**src/rtl/imem_prog_loader.sv**
```systemverilog
// Boot-time program loader: parses a length-prefixed, XOR-checksummed byte stream
// into big-endian 16-bit words and holds the processor until the image verifies.
module imem_prog_loader #(
  parameter int PROG_CTR_WID = 10
) (
  input  logic                    clk,
  input  logic                    reset,
  input  logic                    start,
  input  logic                    in_valid,
  input  logic [7:0]              in_data,
  output logic                    in_ready,
  output logic                    imem_wr_en,
  output logic [PROG_CTR_WID-1:0] imem_wr_addr,
  output logic [15:0]             imem_wr_data,
  output logic                    cpu_hold,
  output logic                    busy,
  output logic                    done,
  output logic                    error,
  output logic [PROG_CTR_WID:0]   words_loaded
);

  typedef enum logic [2:0] {
    S_IDLE,
    S_LEN_HI,
    S_LEN_LO,
    S_DATA_HI,
    S_DATA_LO,
    S_CHECK,
    S_DONE,
    S_ERROR
  } state_e;

  localparam logic [16:0] CAP = 17'(1) << PROG_CTR_WID;

  state_e                  state_q, state_d;
  logic [7:0]              len_hi_q, len_hi_d;
  logic [PROG_CTR_WID:0]   len_q, len_d;
  logic [7:0]              hi_q, hi_d;
  logic [7:0]              sum_q, sum_d;
  logic                    wr_en_q, wr_en_d;
  logic [PROG_CTR_WID-1:0] wr_addr_q, wr_addr_d;
  logic [15:0]             wr_data_q, wr_data_d;
  logic [PROG_CTR_WID:0]   cnt_q, cnt_d;
  logic                    hold_q, hold_d;
  logic                    busy_q, busy_d;
  logic                    done_q, done_d;
  logic                    error_q, error_d;

  logic                    accept;
  logic [16:0]             n_full;
  logic [PROG_CTR_WID:0]   cnt_inc;

  assign in_ready = (state_q == S_LEN_HI)  || (state_q == S_LEN_LO) ||
                    (state_q == S_DATA_HI) || (state_q == S_DATA_LO) ||
                    (state_q == S_CHECK);
  assign accept   = in_ready && in_valid;
  assign n_full   = {1'b0, len_hi_q, in_data};
  assign cnt_inc  = cnt_q + (PROG_CTR_WID+1)'(1);

  always_comb begin
    state_d   = state_q;
    len_hi_d  = len_hi_q;
    len_d     = len_q;
    hi_d      = hi_q;
    sum_d     = sum_q;
    wr_en_d   = 1'b0;
    wr_addr_d = wr_addr_q;
    wr_data_d = wr_data_q;
    cnt_d     = cnt_q;

    unique case (state_q)
      S_IDLE, S_DONE, S_ERROR: begin
        if (start) begin
          state_d = S_LEN_HI;
          sum_d   = '0;
          cnt_d   = '0;
        end
      end
      S_LEN_HI: begin
        if (accept) begin
          len_hi_d = in_data;
          sum_d    = sum_q ^ in_data;
          state_d  = S_LEN_LO;
        end
      end
      S_LEN_LO: begin
        if (accept) begin
          sum_d = sum_q ^ in_data;
          if (n_full > CAP) begin
            state_d = S_ERROR;
          end else begin
            len_d   = n_full[PROG_CTR_WID:0];
            state_d = (n_full == '0) ? S_CHECK : S_DATA_HI;
          end
        end
      end
      S_DATA_HI: begin
        if (accept) begin
          hi_d    = in_data;
          sum_d   = sum_q ^ in_data;
          state_d = S_DATA_LO;
        end
      end
      S_DATA_LO: begin
        if (accept) begin
          sum_d     = sum_q ^ in_data;
          wr_en_d   = 1'b1;
          wr_addr_d = cnt_q[PROG_CTR_WID-1:0];
          wr_data_d = {hi_q, in_data};
          cnt_d     = cnt_inc;
          state_d   = (cnt_inc == len_q) ? S_CHECK : S_DATA_HI;
        end
      end
      S_CHECK: begin
        if (accept) begin
          state_d = (in_data == sum_q) ? S_DONE : S_ERROR;
        end
      end
      default: state_d = S_IDLE;
    endcase

    // Status levels are registered from the next state so they line up with it.
    busy_d  = (state_d != S_IDLE) && (state_d != S_DONE) && (state_d != S_ERROR);
    hold_d  = (state_d != S_DONE);
    done_d  = (state_d == S_DONE);
    error_d = (state_d == S_ERROR);
  end

  always_ff @(posedge clk or negedge reset) begin
    if (!reset) begin
      state_q   <= S_IDLE;
      len_hi_q  <= '0;
      len_q     <= '0;
      hi_q      <= '0;
      sum_q     <= '0;
      wr_en_q   <= 1'b0;
      wr_addr_q <= '0;
      wr_data_q <= '0;
      cnt_q     <= '0;
      hold_q    <= 1'b1;
      busy_q    <= 1'b0;
      done_q    <= 1'b0;
      error_q   <= 1'b0;
    end else begin
      state_q   <= state_d;
      len_hi_q  <= len_hi_d;
      len_q     <= len_d;
      hi_q      <= hi_d;
      sum_q     <= sum_d;
      wr_en_q   <= wr_en_d;
      wr_addr_q <= wr_addr_d;
      wr_data_q <= wr_data_d;
      cnt_q     <= cnt_d;
      hold_q    <= hold_d;
      busy_q    <= busy_d;
      done_q    <= done_d;
      error_q   <= error_d;
    end
  end

  assign imem_wr_en   = wr_en_q;
  assign imem_wr_addr = wr_addr_q;
  assign imem_wr_data = wr_data_q;
  assign words_loaded = cnt_q;
  assign cpu_hold     = hold_q;
  assign busy         = busy_q;
  assign done         = done_q;
  assign error        = error_q;

endmodule

```
**config.mk**
```make
export PLATFORM = asap7
export DESIGN_NAME = imem_prog_loader
export DESIGN_NICKNAME = d
export VERILOG_FILES = /design/src/rtl/imem_prog_loader.sv
export SDC_FILE = /design/constraint.sdc
export NUM_CORES = 1
export LEC_CHECK = 0
export BUFFER_PORTS_ARGS = -buffer_cell BUFx2_ASAP7_75t_R
export CORE_ASPECT_RATIO = 1.4
export CORE_UTILIZATION = 30
export CORNER = WC
export CTS_BUF_LIST = BUFx8_ASAP7_75t_R BUFx16f_ASAP7_75t_R
export CTS_CLUSTER_DIAMETER = 20
export DETAILED_ROUTE_END_ITERATION = 16
export SYNTH_ARGS = -nofsm -noshare
export SYNTH_HDL_FRONTEND = slang
export SYNTH_SLANG_ARGS = --single-unit
```
**constraint.sdc**
```tcl
# times in ps, capacitances in fF
create_clock -name clk -period 909 [get_ports clk]
set_clock_uncertainty 15 [all_clocks]
set_input_delay 136.35 -clock clk [delete_from_list [all_inputs] [get_ports clk]]
set_output_delay 136.35 -clock clk [all_outputs]
set_load 0.5 [all_outputs]
```
* Yosys cells after proc, flatten, opt, wreduce, memory -nomap -nowiden *
Index checks and enable logic that the tools add are counted.

storage, ports and cells
  flip-flop bits (word level) = 80
  input port bits = 12
  output and inout port bits = 43
  logic and storage cells = 72

cells by class
  add/sub/neg operators = 1
  magnitude comparators = 1
  equality and inequality tests = 16
  mux-type cells = 19
  bitwise operators = 2
  reduce and logical (&&, ||, !) cells = 20

operators with widths
  cell                                                   number
  two-way mux 3 bit                                      9
  two-way mux 11 bit                                     2
  one-hot mux 11 bit (2 select lines)                    1
  == test 3 bit (second input constant)                  6
  one-hot mux 3 bit (6 select lines)                     1
  logical NOT 17 bit                                     1
  > comparator 16 x 11 -> 1 bit (second input constant)  1
  two-way mux 8 bit                                      2
  one-hot mux 8 bit (2 select lines)                     1
  adder 11 x 1 -> 11 bit (second input constant)         1
  == test 11 bit                                         1
  AND reduction 3 bit                                    3
  == test 8 bit                                          1
  XOR 8 bit                                              1
  == test 3 x 2 -> 1 bit (second input constant)         2
  inequality test 3 bit (second input constant)          2
  AND reduction 2 bit                                    3
  logical OR 1 bit                                       4
  inequality test 2 bit (second input constant)          2
  nonzero test 2 bit                                     2
  OR reduction 4 bit                                     1
  == test 3 x 1 -> 1 bit (second input constant)         1
  logical AND 1 bit                                      3
  logical NOT 3 bit                                      1
  other kinds (5)                                        7

* Depth between registers and ports, before layout *
Gate-level depths: netlist (run 1).

  depth after elaboration = 11
  mapped depth = 10
  gate-level depth less buffers = 8

* Least setup slack after synthesis (run 1) *
No wires, ideal clock.

  path type = register -> register
  start = reg cnt_q[2], in the netlist words_loaded[2]
  end = reg done_q, in the netlist done
  data arrival time = 542.0 ps
  required time = 860.7 ps
  path slack = 318.7 ps
  stages on the path, launching flop included = 10
  buffers on the path = 1
  period minus slack after synthesis = 590.3 ps
  cell sequence = DFFASRHQNx1 > OR4x1 > BUFx6f > OR4x1 > OR3x1 > OA211x2 > OA31x2 > OAI21x1 > OA21x2 > AND2x4

on the way
  word-level cells in the longest chain between the ends = 6

RTL lines
  item                                RTL line  text
  start, declared                     43        logic [PROG_CTR_WID:0] cnt_q, cnt_d;
  start signal, assigned              153       cnt_q <= cnt_d;
  adder 11 x 1 -> 11 bit              58        assign cnt_inc = cnt_q + (PROG_CTR_WID+1)'(1);
  == test 11 bit                      111       state_d = (cnt_inc == len_q) ? S_CHECK : S_DATA_HI;
  two-way mux 3 bit                   111
  two-way mux 3 bit                   105       if (accept) begin
  one-hot mux 3 bit (6 select lines)  71        unique case (state_q)
  named net state_d[2]                35        state_e state_q, state_d;
  == test 3 bit                       125       done_d = (state_d == S_DONE);
  named net done_d                    46        logic done_q, done_d;
  end signal, assigned                156       done_q <= done_d;
  end, declared                       46

The timed path passes the listed nets, and every way through them passes these cells.
A chain may end at the register's enable or synchronous reset.

* Worst setup path in the final report (run 1) *
  start = reg state_q[1]
  end = reg cnt_q[9], in the netlist words_loaded[9]

on the way
  word-level cells in the longest chain between the ends = 8
  elaborated cells on any way between the ends = 19
  those cells by class = 9 x eq/ne; 1 x mux; 9 x reduce/logical

RTL lines
  item                                                                     RTL line  text
  start, declared                                                          35
  start signal, assigned                                                   145       state_q <= state_d;
  == test 3 x 1 -> 1 bit / == test 3 x 2 -> 1 bit (equally long branches)  53        assign in_ready = (state_q == S_LEN_HI) || (state_q == S_LEN_LO) ||
  logical OR 1 bit (2 in series)                                           53
  logical OR 1 bit (2 in series)                                           54        (state_q == S_DATA_HI) || (state_q == S_DATA_LO) ||
  logical AND 1 bit                                                        56        assign accept = in_ready && in_valid;
  inequality test 2 bit (no source line)                                   n/a
  AND reduction 3 bit (no source line)                                     n/a

Parallel ways exist; a longest one is shown, timed or not.

==> qor.csv, run 1 <==
metric,value,unit
status,finished clean,
sequential share of the synthesized area,48.1,%
post-route ant nets,0,
Max Slew Vio Count,0,
fraction of layout cells with a size suffix above 1,28.0,%
hold buffers post-CTS,0,
"Max FO, Critical Path",30,
Top Ports,55,
DIE AREA,273,µm²
n_diodes,0,
post_cts resized,0,
Core Region,208,µm²
Total Routing Usage GR,5.70,%
Sequential Power Share,41.7,%
Final Non-Filler Cells,687,
switching share of power,35.2,%
Rows,63,
fmax,1430,MHz
critical path class,flop to flop,
Vias,4156,
clk sinks,80,
vias per cell,6.05,
max_cap viols,0,
Skew-Pair Late Insertion Delay,76,ps
drt first pass iters,4,
Final setup viols,0,
CP Launch Type,flop,
maximum VDD drop,1100,µV
setup TNS,0,ps
Fin. Hold Viols,0,
cells after synthesis,439,
Cell Pwr Density,5050,nW/µm²
Area Overhead vs Synth,17.3,%
nets@finish,569,
wire length per cell,1.81,µm
first-iteration detailed-routing DRC count,74,
residual DRC count,0,
CTS tree,built,
initial core utilization,30.3,%
DRT M2 WL,459,µm
Worst Path Buf+Inv,3,
Yosys reg bits,80,
Sw Pwr,131,µW
Syn Std Cell Area,63.0,µm²
Internal Power,241,µW
routed wl M4,93,µm
Worst-Margin Slew,232,ps
H-Tree Depth,3,
first-pass GRT wire length,1980,µm
largest net degree at the start of global routing,47,
period utilisation layout,76.7,%
Die Y,19.1,µm
Avg Inst Size Synth,0.144,µm²
IO buf count,54,
routability cong.,0.532,
grt ovf,0,
slowest cell on the critical path,DFFASRHQNx1,
Worst-path clk slew,23,ps
Die Wd,14.2,µm
drt total wl,1250,µm
Crit path max-delay family,buffers and inverters,
static leakage,0.675,µW
warnings from Yosys,1,
cts bufs inserted,9,
cells along the critical path,INVx1 -> OR3x1 -> OR2x2 -> INVx2 -> BUFx3 -> AND2x2 -> AO32x1,
clock power share,14.6,%
Worst Path Required,940,ps
wire length on M3,653,µm
CTS Root Cell,BUFx8,
vias in the first global route,3859,
setup bufs post-CTS,0,
Rel. slew slack,27.6,%
power share of the combinational group,43.7,%
dpl hpwl,951,µm
Final Critical Period,697,ps
clk buf depth,2,
CP Data Arrival Time,729,ps
worst hold path class,input pin to asynchronous set/reset pin,
RSZ-0062 raised after global routing,false,
endpoint type of the worst setup path,flop,
Cells after DPL,672,
largest stage delay on the critical path,129,ps
count of different cell masters after synthesis,30,
[power groups by stage]
stage	clock [µW]	sequential, µW	combinational (µW)
final	54.6	156	163
after global routing	58.5	158	173
after CTS	55.7	156	164
after detailed placement	0	157	164
after global placement	0	157	162
after floorplan	0	150	138
[registers in the layout, summed over array words and instances (netlist names)]
register      count
busy              1
cpu_hold          1
done              1
error             1
hi_q              8
imem_wr_addr     10
imem_wr_data     16
imem_wr_en        1
len_hi_q          8
len_q            11
state_q           3
sum_q             8
words_loaded     11
[layer usage]
| metal | GRT usage [%] | part of all wire (%) | vias to the layer above |
|---|---|---|---|
| M7 | 0 | 0 | - |
| M6 | 0 | 0 | 0 |
| M5 | 1.93 | 3.2 | 0 |
| M4 | 1.76 | 7.5 | 33 |
| M2 | 12.0 | 37 | 2341 |
| M1 | - | - | 1593 |
| M3 | 12.1 | 52 | 189 |
[final timing paths]
path / endpoint / start / cells after the start / slack [ps]
max: words_loaded[9] / state_q[1] / 7 / 212
min: words_loaded[4] / reset / 1 / 63
max reg2reg: words_loaded[9] / state_q[1] / 7 / 212
min reg2reg: imem_wr_addr[4] / imem_wr_addr[4] / 1 / 70
max in group asynchronous: sum_q[5] / reset / 2 / 628
min in group clk: imem_wr_addr[4] / imem_wr_addr[4] / 1 / 70
[cell usage in the layout (no fill, tap or decap)]
cell type / count
NAND3x1: 2
NOR3x1: 4
OR3x1: 14
AO21x1: 53
AO32x1: 3
AND2x4: 2
AND4x1: 5
BUFx2: 54
OA21x2: 33
AND3x1: 8
INVx1: 62
OR4x1: 9
XOR2x2: 8
AND5x1: 2
OR5x1: 1
XNOR2x2: 8
NAND2x1: 25
AND2x2: 20
OA31x2: 2
OA211x2: 4
BUFx8: 9
OR2x2: 9
AOI21x1: 8
AOI211x1: 3
DFFASRHQNx1: 80
NOR2x1: 31
OAI21x1: 5
INVx2: 3
TIEHIx1: 80
BUFx3: 3
OAI22x1: 9
INVx3: 2
[stage by stage]
stage / worst slack, ps / cell area, µm² / util, % / power (µW) / hold slack, ps
global route: 188 / 73.9 / 35.6 / 390 / 65.8
floorplan: 319 / 66.5 / - / 288 / 65.7
finish: 212 / 73.9 / 35.6 / 373 / 62.9
detailed placement: 214 / 72.0 / 34.7 / 321 / 69.6
global placement: 230 / 72.0 / 34.7 / 319 / 70.2
CTS: 213 / 73.9 / 35.6 / 376 / 65.6
[cell type report]
type                    instances  area (µm²)
clock buffers                   9        1.57
clock inverters                 6       0.350
fillers                      1033         134
inverters                      61        2.68
multi-input cells             268        27.6
flip-flops and latches         80        30.3
well taps                     126        3.67
tie cells                      80        3.50
repair buffers                 57        4.20
[Yosys cell counts]
master	instances	share of area, %
DFFASRHQNx1	80	48
INVx1	61	4.2
AO21x1	53	7.4
OA21x2	33	5.3
NOR2x1	31	4.3
NAND2x1	25	3.5
BUFx2	22	2.5
AND2x2	20	2.8
OR3x1	14	1.9
OAI22x1	9	2.1
OR2x2	9	1.2
OR4x1	9	1.5
AND3x1	8	1.1
AOI21x1	8	1.5
XNOR2x2	8	2.0
XOR2x2	8	2.0
AND4x1	5	0.81
OAI21x1	5	0.93
BUFx3	4	0.56
NOR3x1	4	1.0
OA211x2	4	0.74
AO32x1	3	0.56
AOI211x1	3	0.83
BUFx6f	3	0.69
AND2x4	2	0.46
AND5x1	2	0.37
NAND3x1	2	0.51
OA31x2	2	0.69
OR5x1	1	0.19
TIEHIx1	1	0.069
[cell families (layout without fill, tap and decap cells)]
group | after synthesis | in the layout | synth area share, %
xor+xnor | 16 | 16 | 4.07
other cells | 1 | 80 | 0.0694
flops | 80 | 80 | 48.1
simple gates | 132 | 132 | 19.7
buf+inv | 90 | 133 | 8.03
compound gates | 120 | 120 | 20.0
Power figures use the tool's default switching activity.
==> inputs of run 2 (changes only) <==
clock period = 615 ps   (was 909 ps; I/O delays follow)
==> run 2 against run 1 <==
Net effect: total power up 50%; count of clock-buffer cells in the layout unchanged; largest power group unchanged; sequential cell count unchanged.
==> qor.csv, run 2 (synthesis gave the netlist of run 1 again) <==
metric,value,unit,change
Final Power,561,µW,+50%
endpoint type of the worst setup path,flop,,
dpl hpwl,953,µm,+0.23%
clock power share,15.8,%,+1.2 points
"Max FO, Critical Path",6,,-80%
Worst R2R Path Depth,8,,+1
CTS Root Cell,BUFx8,,
reg2reg start,words_loaded[4],,
Total Routing Usage GR,5.94,%,+0.24 points
Final setup viols,0,,unchanged
Worst-Margin Slew,216,ps,-15.7 ps
DIE AREA,273,µm²,unchanged
Skew-Pair Late Insertion Delay,78,ps,+2 ps
Fin. Hold Viols,0,,unchanged
Rel. slew slack,32.5,%,+4.9 points
status,finished clean,,
setup TNS,0,ps,unchanged
Die Y,19.1,µm,unchanged
first-pass GRT wire length,2040,µm,+2.8%
Sw Pwr,199,µW,+52%
Core Region,208,µm²,unchanged
initial core utilization,30.3,%,unchanged
post_cts resized,0,,unchanged
Worst R2R End,done,,
Sequential Power Share,40.1,%,-1.6 points
routability cong.,0.530,,-0.34%
"commonest non-fill, non-tap cells in the layout","80 x DFFASRHQNx1, 80 x TIEHIx1, 68 x BUFx2",,
critical path class,flop to flop,,
drt total wl,1260,µm,+0.96%
Worst-path clk slew,24,ps,about the same
Vias,4284,,+3.1%
Rows,63,,unchanged
maximum VDD drop,1410,µV,+28%
setup bufs post-CTS,0,,unchanged
H-Tree Depth,3,,unchanged
static leakage,0.699,µW,+3.7%
Cell Pwr Density,7470,nW/µm²,+48%
Top Ports,55,,unchanged
Worst Path Required,647,ps,-293 ps
Internal Power,361,µW,+50%
nets@finish,582,,+2.3%
Finished Core Util,36.2,%,+0.58 points
Final Critical Period,587,ps,-110 ps
IO buf count,54,,unchanged
cts bufs inserted,9,,unchanged
period utilisation layout,95.5,%,+19 points
hold buffers post-CTS,0,,unchanged
vias in the first global route,4123,,+6.8%
clk sinks,80,,unchanged
CP Launch Type,flop,,
post-route ant nets,0,,unchanged
worst hold path class,input pin to asynchronous set/reset pin,,
clk buf depth,2,,unchanged
vias per cell,6.12,,+1.2%
R2R setup slack,28,ps,-184 ps
n_diodes,0,,unchanged
switching share of power,35.6,%,+0.34 points
max reg flops,16,,unchanged
CP Data Arrival Time,620,ps,-109 ps
worst hold margin,31.8,ps,-31.2 ps
Max Slew Vio Count,0,,unchanged
wire length per cell,1.80,µm,-0.91%
first-iteration detailed-routing DRC count,74,,unchanged
residual DRC count,0,,unchanged
power share of the combinational group,44.1,%,+0.4 points
max_cap viols,0,,unchanged
CTS tree,built,,
Area Overhead vs Synth,19.2,%,
largest net degree at the start of global routing,44,,-6.4%
Die Wd,14.2,µm,unchanged
drt first pass iters,2,,-2
grt ovf,0,,unchanged
RSZ-0062 raised after global routing,false,,
fmax,1700,MHz,+19%
fraction of layout cells with a size suffix above 1,30.0,%,+2.0 points
[run 2: layout make-up]
cell class	instances	area, µm²
inverter	61	2.68
timing repair buffer	70	5.19
sequential	80	30.3
fill	1025	133
tie	80	3.50
tap	126	3.67
clock inverter	6	0.554
multi-input combinational	268	27.6
clock buffer	9	1.57
[run 2: metal layers]
layer	vias up	global-route usage, %	routed length (µm)
M7	-	0	0
M6	0	0	0
M5	0	2.43	41
M4	37	1.34	86
M3	193	12.4	654
M2	2435	12.9	475
M1	1619	-	-
[run 2: worst max-delay path by stage]
stage	start	endpoint	cells past startpoint
2_1_floorplan	words_loaded[2]	done	9
3_3_place_gp	words_loaded[4]	done	8
3_5_place_dp	words_loaded[4]	done	8
4_1_cts	words_loaded[4]	done	8
5_1_grt	words_loaded[4]	error	8
6_report	words_loaded[4]	done	8
[run 2: critical path, cell delays in order (launching register included)]
cell and delay (ps):
DFFASRHQNx1 122, OR5x1 104, OR4x1 64, OA211x2 59, OR2x2 38, OA31x2 38, OAI21x1 28, OA21x2 54
AND2x4 34
[run 2: power groups by stage]
stage / registers (µW) / logic, µW / clock network, µW
final: 225 / 247 / 88.4
after floorplan: 221 / 204 / 0
after detailed placement: 228 / 248 / 0
after CTS: 225 / 249 / 90.7
after global routing: 228 / 263 / 94.1
after global placement: 227 / 245 / 0
[run 2: metrics by stage]
step	cell area, µm²	std cells	setup WS, ps
floorplan	66.5	518	24.7
global placement	72.9	685	41.5
detailed placement	72.9	685	32.2
CTS	75.1	700	29.2
global route	75.1	700	18.0
finish	75.1	700	28.0
==> inputs of run 3 (changes only) <==
CELL_PAD_IN_SITES_DETAIL_PLACEMENT = 0   (was default)
CELL_PAD_IN_SITES_GLOBAL_PLACEMENT = 1   (was default)
PLACE_DENSITY_LB_ADDON = 0.1   (was default)
SLEW_MARGIN = 30   (was default)
==> run 3 against run 2 <==
Net effect: fmax increased by 0.15%; clock power decreased by 1%; first-iteration DRC count increased by 24%; sequential share of layout area decreased by 0.38 points; combinational power increased by 2%; setup slack improved by 0.88 ps; design area increased by 0.95%; count of clock-buffer cells in the layout increased by 1; global-route usage increased by 0.49 points.
==> qor.csv, run 3 (synthesis gave the netlist of run 1 again) <==
metric,value,unit,change
Finished Core Util,36.5,%,+0.34 points
first-pass GRT wire length,2130,µm,+4.5%
Die Wd,14.2,µm,unchanged
routed wl M4,77,µm,-10%
grt ovf,0,,unchanged
nets@finish,586,,+0.69%
endpoint type of the worst setup path,flop,,
residual DRC count,0,,unchanged
dpl hpwl,1010,µm,+5.8%
IO buf count,54,,unchanged
power share of the combinational group,44.7,%,+0.6 points
Final Non-Filler Cells,705,,+0.71%
period utilisation layout,95.3,%,-0.14 points
Final Power,563,µW,+0.48%
DRT M2 WL,562,µm,+18%
clk buf depth,2,,unchanged
Worst Path Required,648,ps,about the same
H-Tree Depth,3,,unchanged
status,finished clean,,
Final Critical Period,586,ps,-0.882 ps
n_diodes,0,,unchanged
routability cong.,0.534,,+0.72%
Final setup viols,0,,unchanged
critical path class,flop to flop,,
multi-input logic area,27.6,µm²,unchanged
Top Ports,55,,unchanged
"Max FO, Critical Path",6,,unchanged
Die Y,19.1,µm,unchanged
largest net degree at the start of global routing,55,,+25%
fin area,75.8,µm²,+0.95%
Internal Power,365,µW,+1.2%
vias per cell,5.93,,-3.0%
clk sinks,80,,unchanged
wire length per cell,1.96,µm,+9.2%
Max Slew Vio Count,0,,unchanged
Sequential Power Share,39.8,%,-0.3 points
CP Data Arrival Time,619,ps,about the same
Core Region,208,µm²,unchanged
placed cell area,73.0,µm²,about the same
cts bufs inserted,9,,unchanged
Cell Pwr Density,7430,nW/µm²,-0.46%
Cells after DPL,686,,+0.15%
CP Launch Type,flop,,
Worst-path clk slew,24,ps,about the same
Skew-Pair Late Insertion Delay,78,ps,about the same
fraction of layout cells with a size suffix above 1,30.1,%,+0.087 points
drt first pass iters,3,,+1
max reg flops,16,,unchanged
RSZ-0062 raised after global routing,false,,
register area,30.3,µm²,unchanged
initial core utilization,30.3,%,unchanged
switching share of power,35.1,%,-0.47 points
Total Routing Usage GR,6.43,%,+0.49 points
static leakage,0.712,µW,+1.8%
"commonest non-fill, non-tap cells in the layout","80 x DFFASRHQNx1, 80 x TIEHIx1, 69 x BUFx2",,
worst hold path class,input pin to asynchronous set/reset pin,,
DIE AREA,273,µm²,unchanged
Vias,4184,,-2.3%
Area Overhead vs Synth,20.3,%,
clock power share,15.5,%,-0.3 points
drt total wl,1380,µm,+9.9%
CTS tree,built,,
setup TNS,0,ps,unchanged
maximum VDD drop,1350,µV,-4.3%
max_cap viols,0,,unchanged
post-route ant nets,0,,unchanged
Fin. Hold Viols,0,,unchanged
post_cts resized,0,,unchanged
Rel. slew slack,47.7,%,+15 points
vias in the first global route,3954,,-4.1%
Rows,63,,unchanged
CTS Root Cell,BUFx8,,
wire length on M3,704,µm,+7.6%
fmax,1710,MHz,+0.15%
Sw Pwr,198,µW,-0.85%
first-iteration detailed-routing DRC count,92,,+24%
Filler Cells Inserted,1117,,+9.0%
Worst-Margin Slew,167,ps,-48.5 ps
run 3: path summary, 6_finish.rpt:
path,startpoint,end,slack (ps),cells after the start
max in group asynchronous,reset,len_hi_q[6],416,4
max,words_loaded[4],done,29,8
min reg2reg,imem_wr_addr[2],imem_wr_addr[2],68,1
min,reset,imem_wr_addr[6],23,2
min in group clk,in_data[0],len_hi_q[0],52,3
max reg2reg,words_loaded[4],done,29,8
run 3: what timing repair did:
item	4_1_cts	5_1_grt
hold endpoints to repair	0	6
setup buffers	0	0
hold buffers	0	1
run 3: layer usage:
layer | part of all wire, % | GRT usage [%]
M2 | 41 | 14.1
M4 | 5.6 | 1.92
M3 | 51 | 13.1
M7 | 0 | 0
M5 | 2.8 | 2.26
M6 | 0 | 0
run 3: critical path, stage by stage (launching register included):
cell         delay, ps
DFFASRHQNx1        121
OR5x1              105
OR4x1               63
OA211x2             59
OR2x2               39
OA31x2              37
OAI21x1             29
OA21x2              54
AND2x4              33
run 3: through the flow:
step                setup WS, ps  hold slack (ps)
CTS                         28.4             41.2
global route                16.0             18.9
detailed placement          33.4             69.6
floorplan                   24.7             34.4
global placement            38.3             68.8
finish                      28.9             23.1
run 3: power groups by stage:
stage,combinational (µW),sequential (µW),clock [µW]
after floorplan,204,221,0
after global placement,251,228,0
after detailed placement,252,227,0
after CTS,253,225,89.8
after global routing,267,228,93.4
final,252,224,87.4
run 3: final cells by class:
class | instances | area share, %
multi-input combinational | 268 | 36.4
inverter | 61 | 3.54
clock buffer | 10 | 2.31
sequential | 80 | 40.0
timing repair buffer | 74 | 7.85
tie | 80 | 4.62
tap | 126 | 4.85
clock inverter | 6 | 0.442
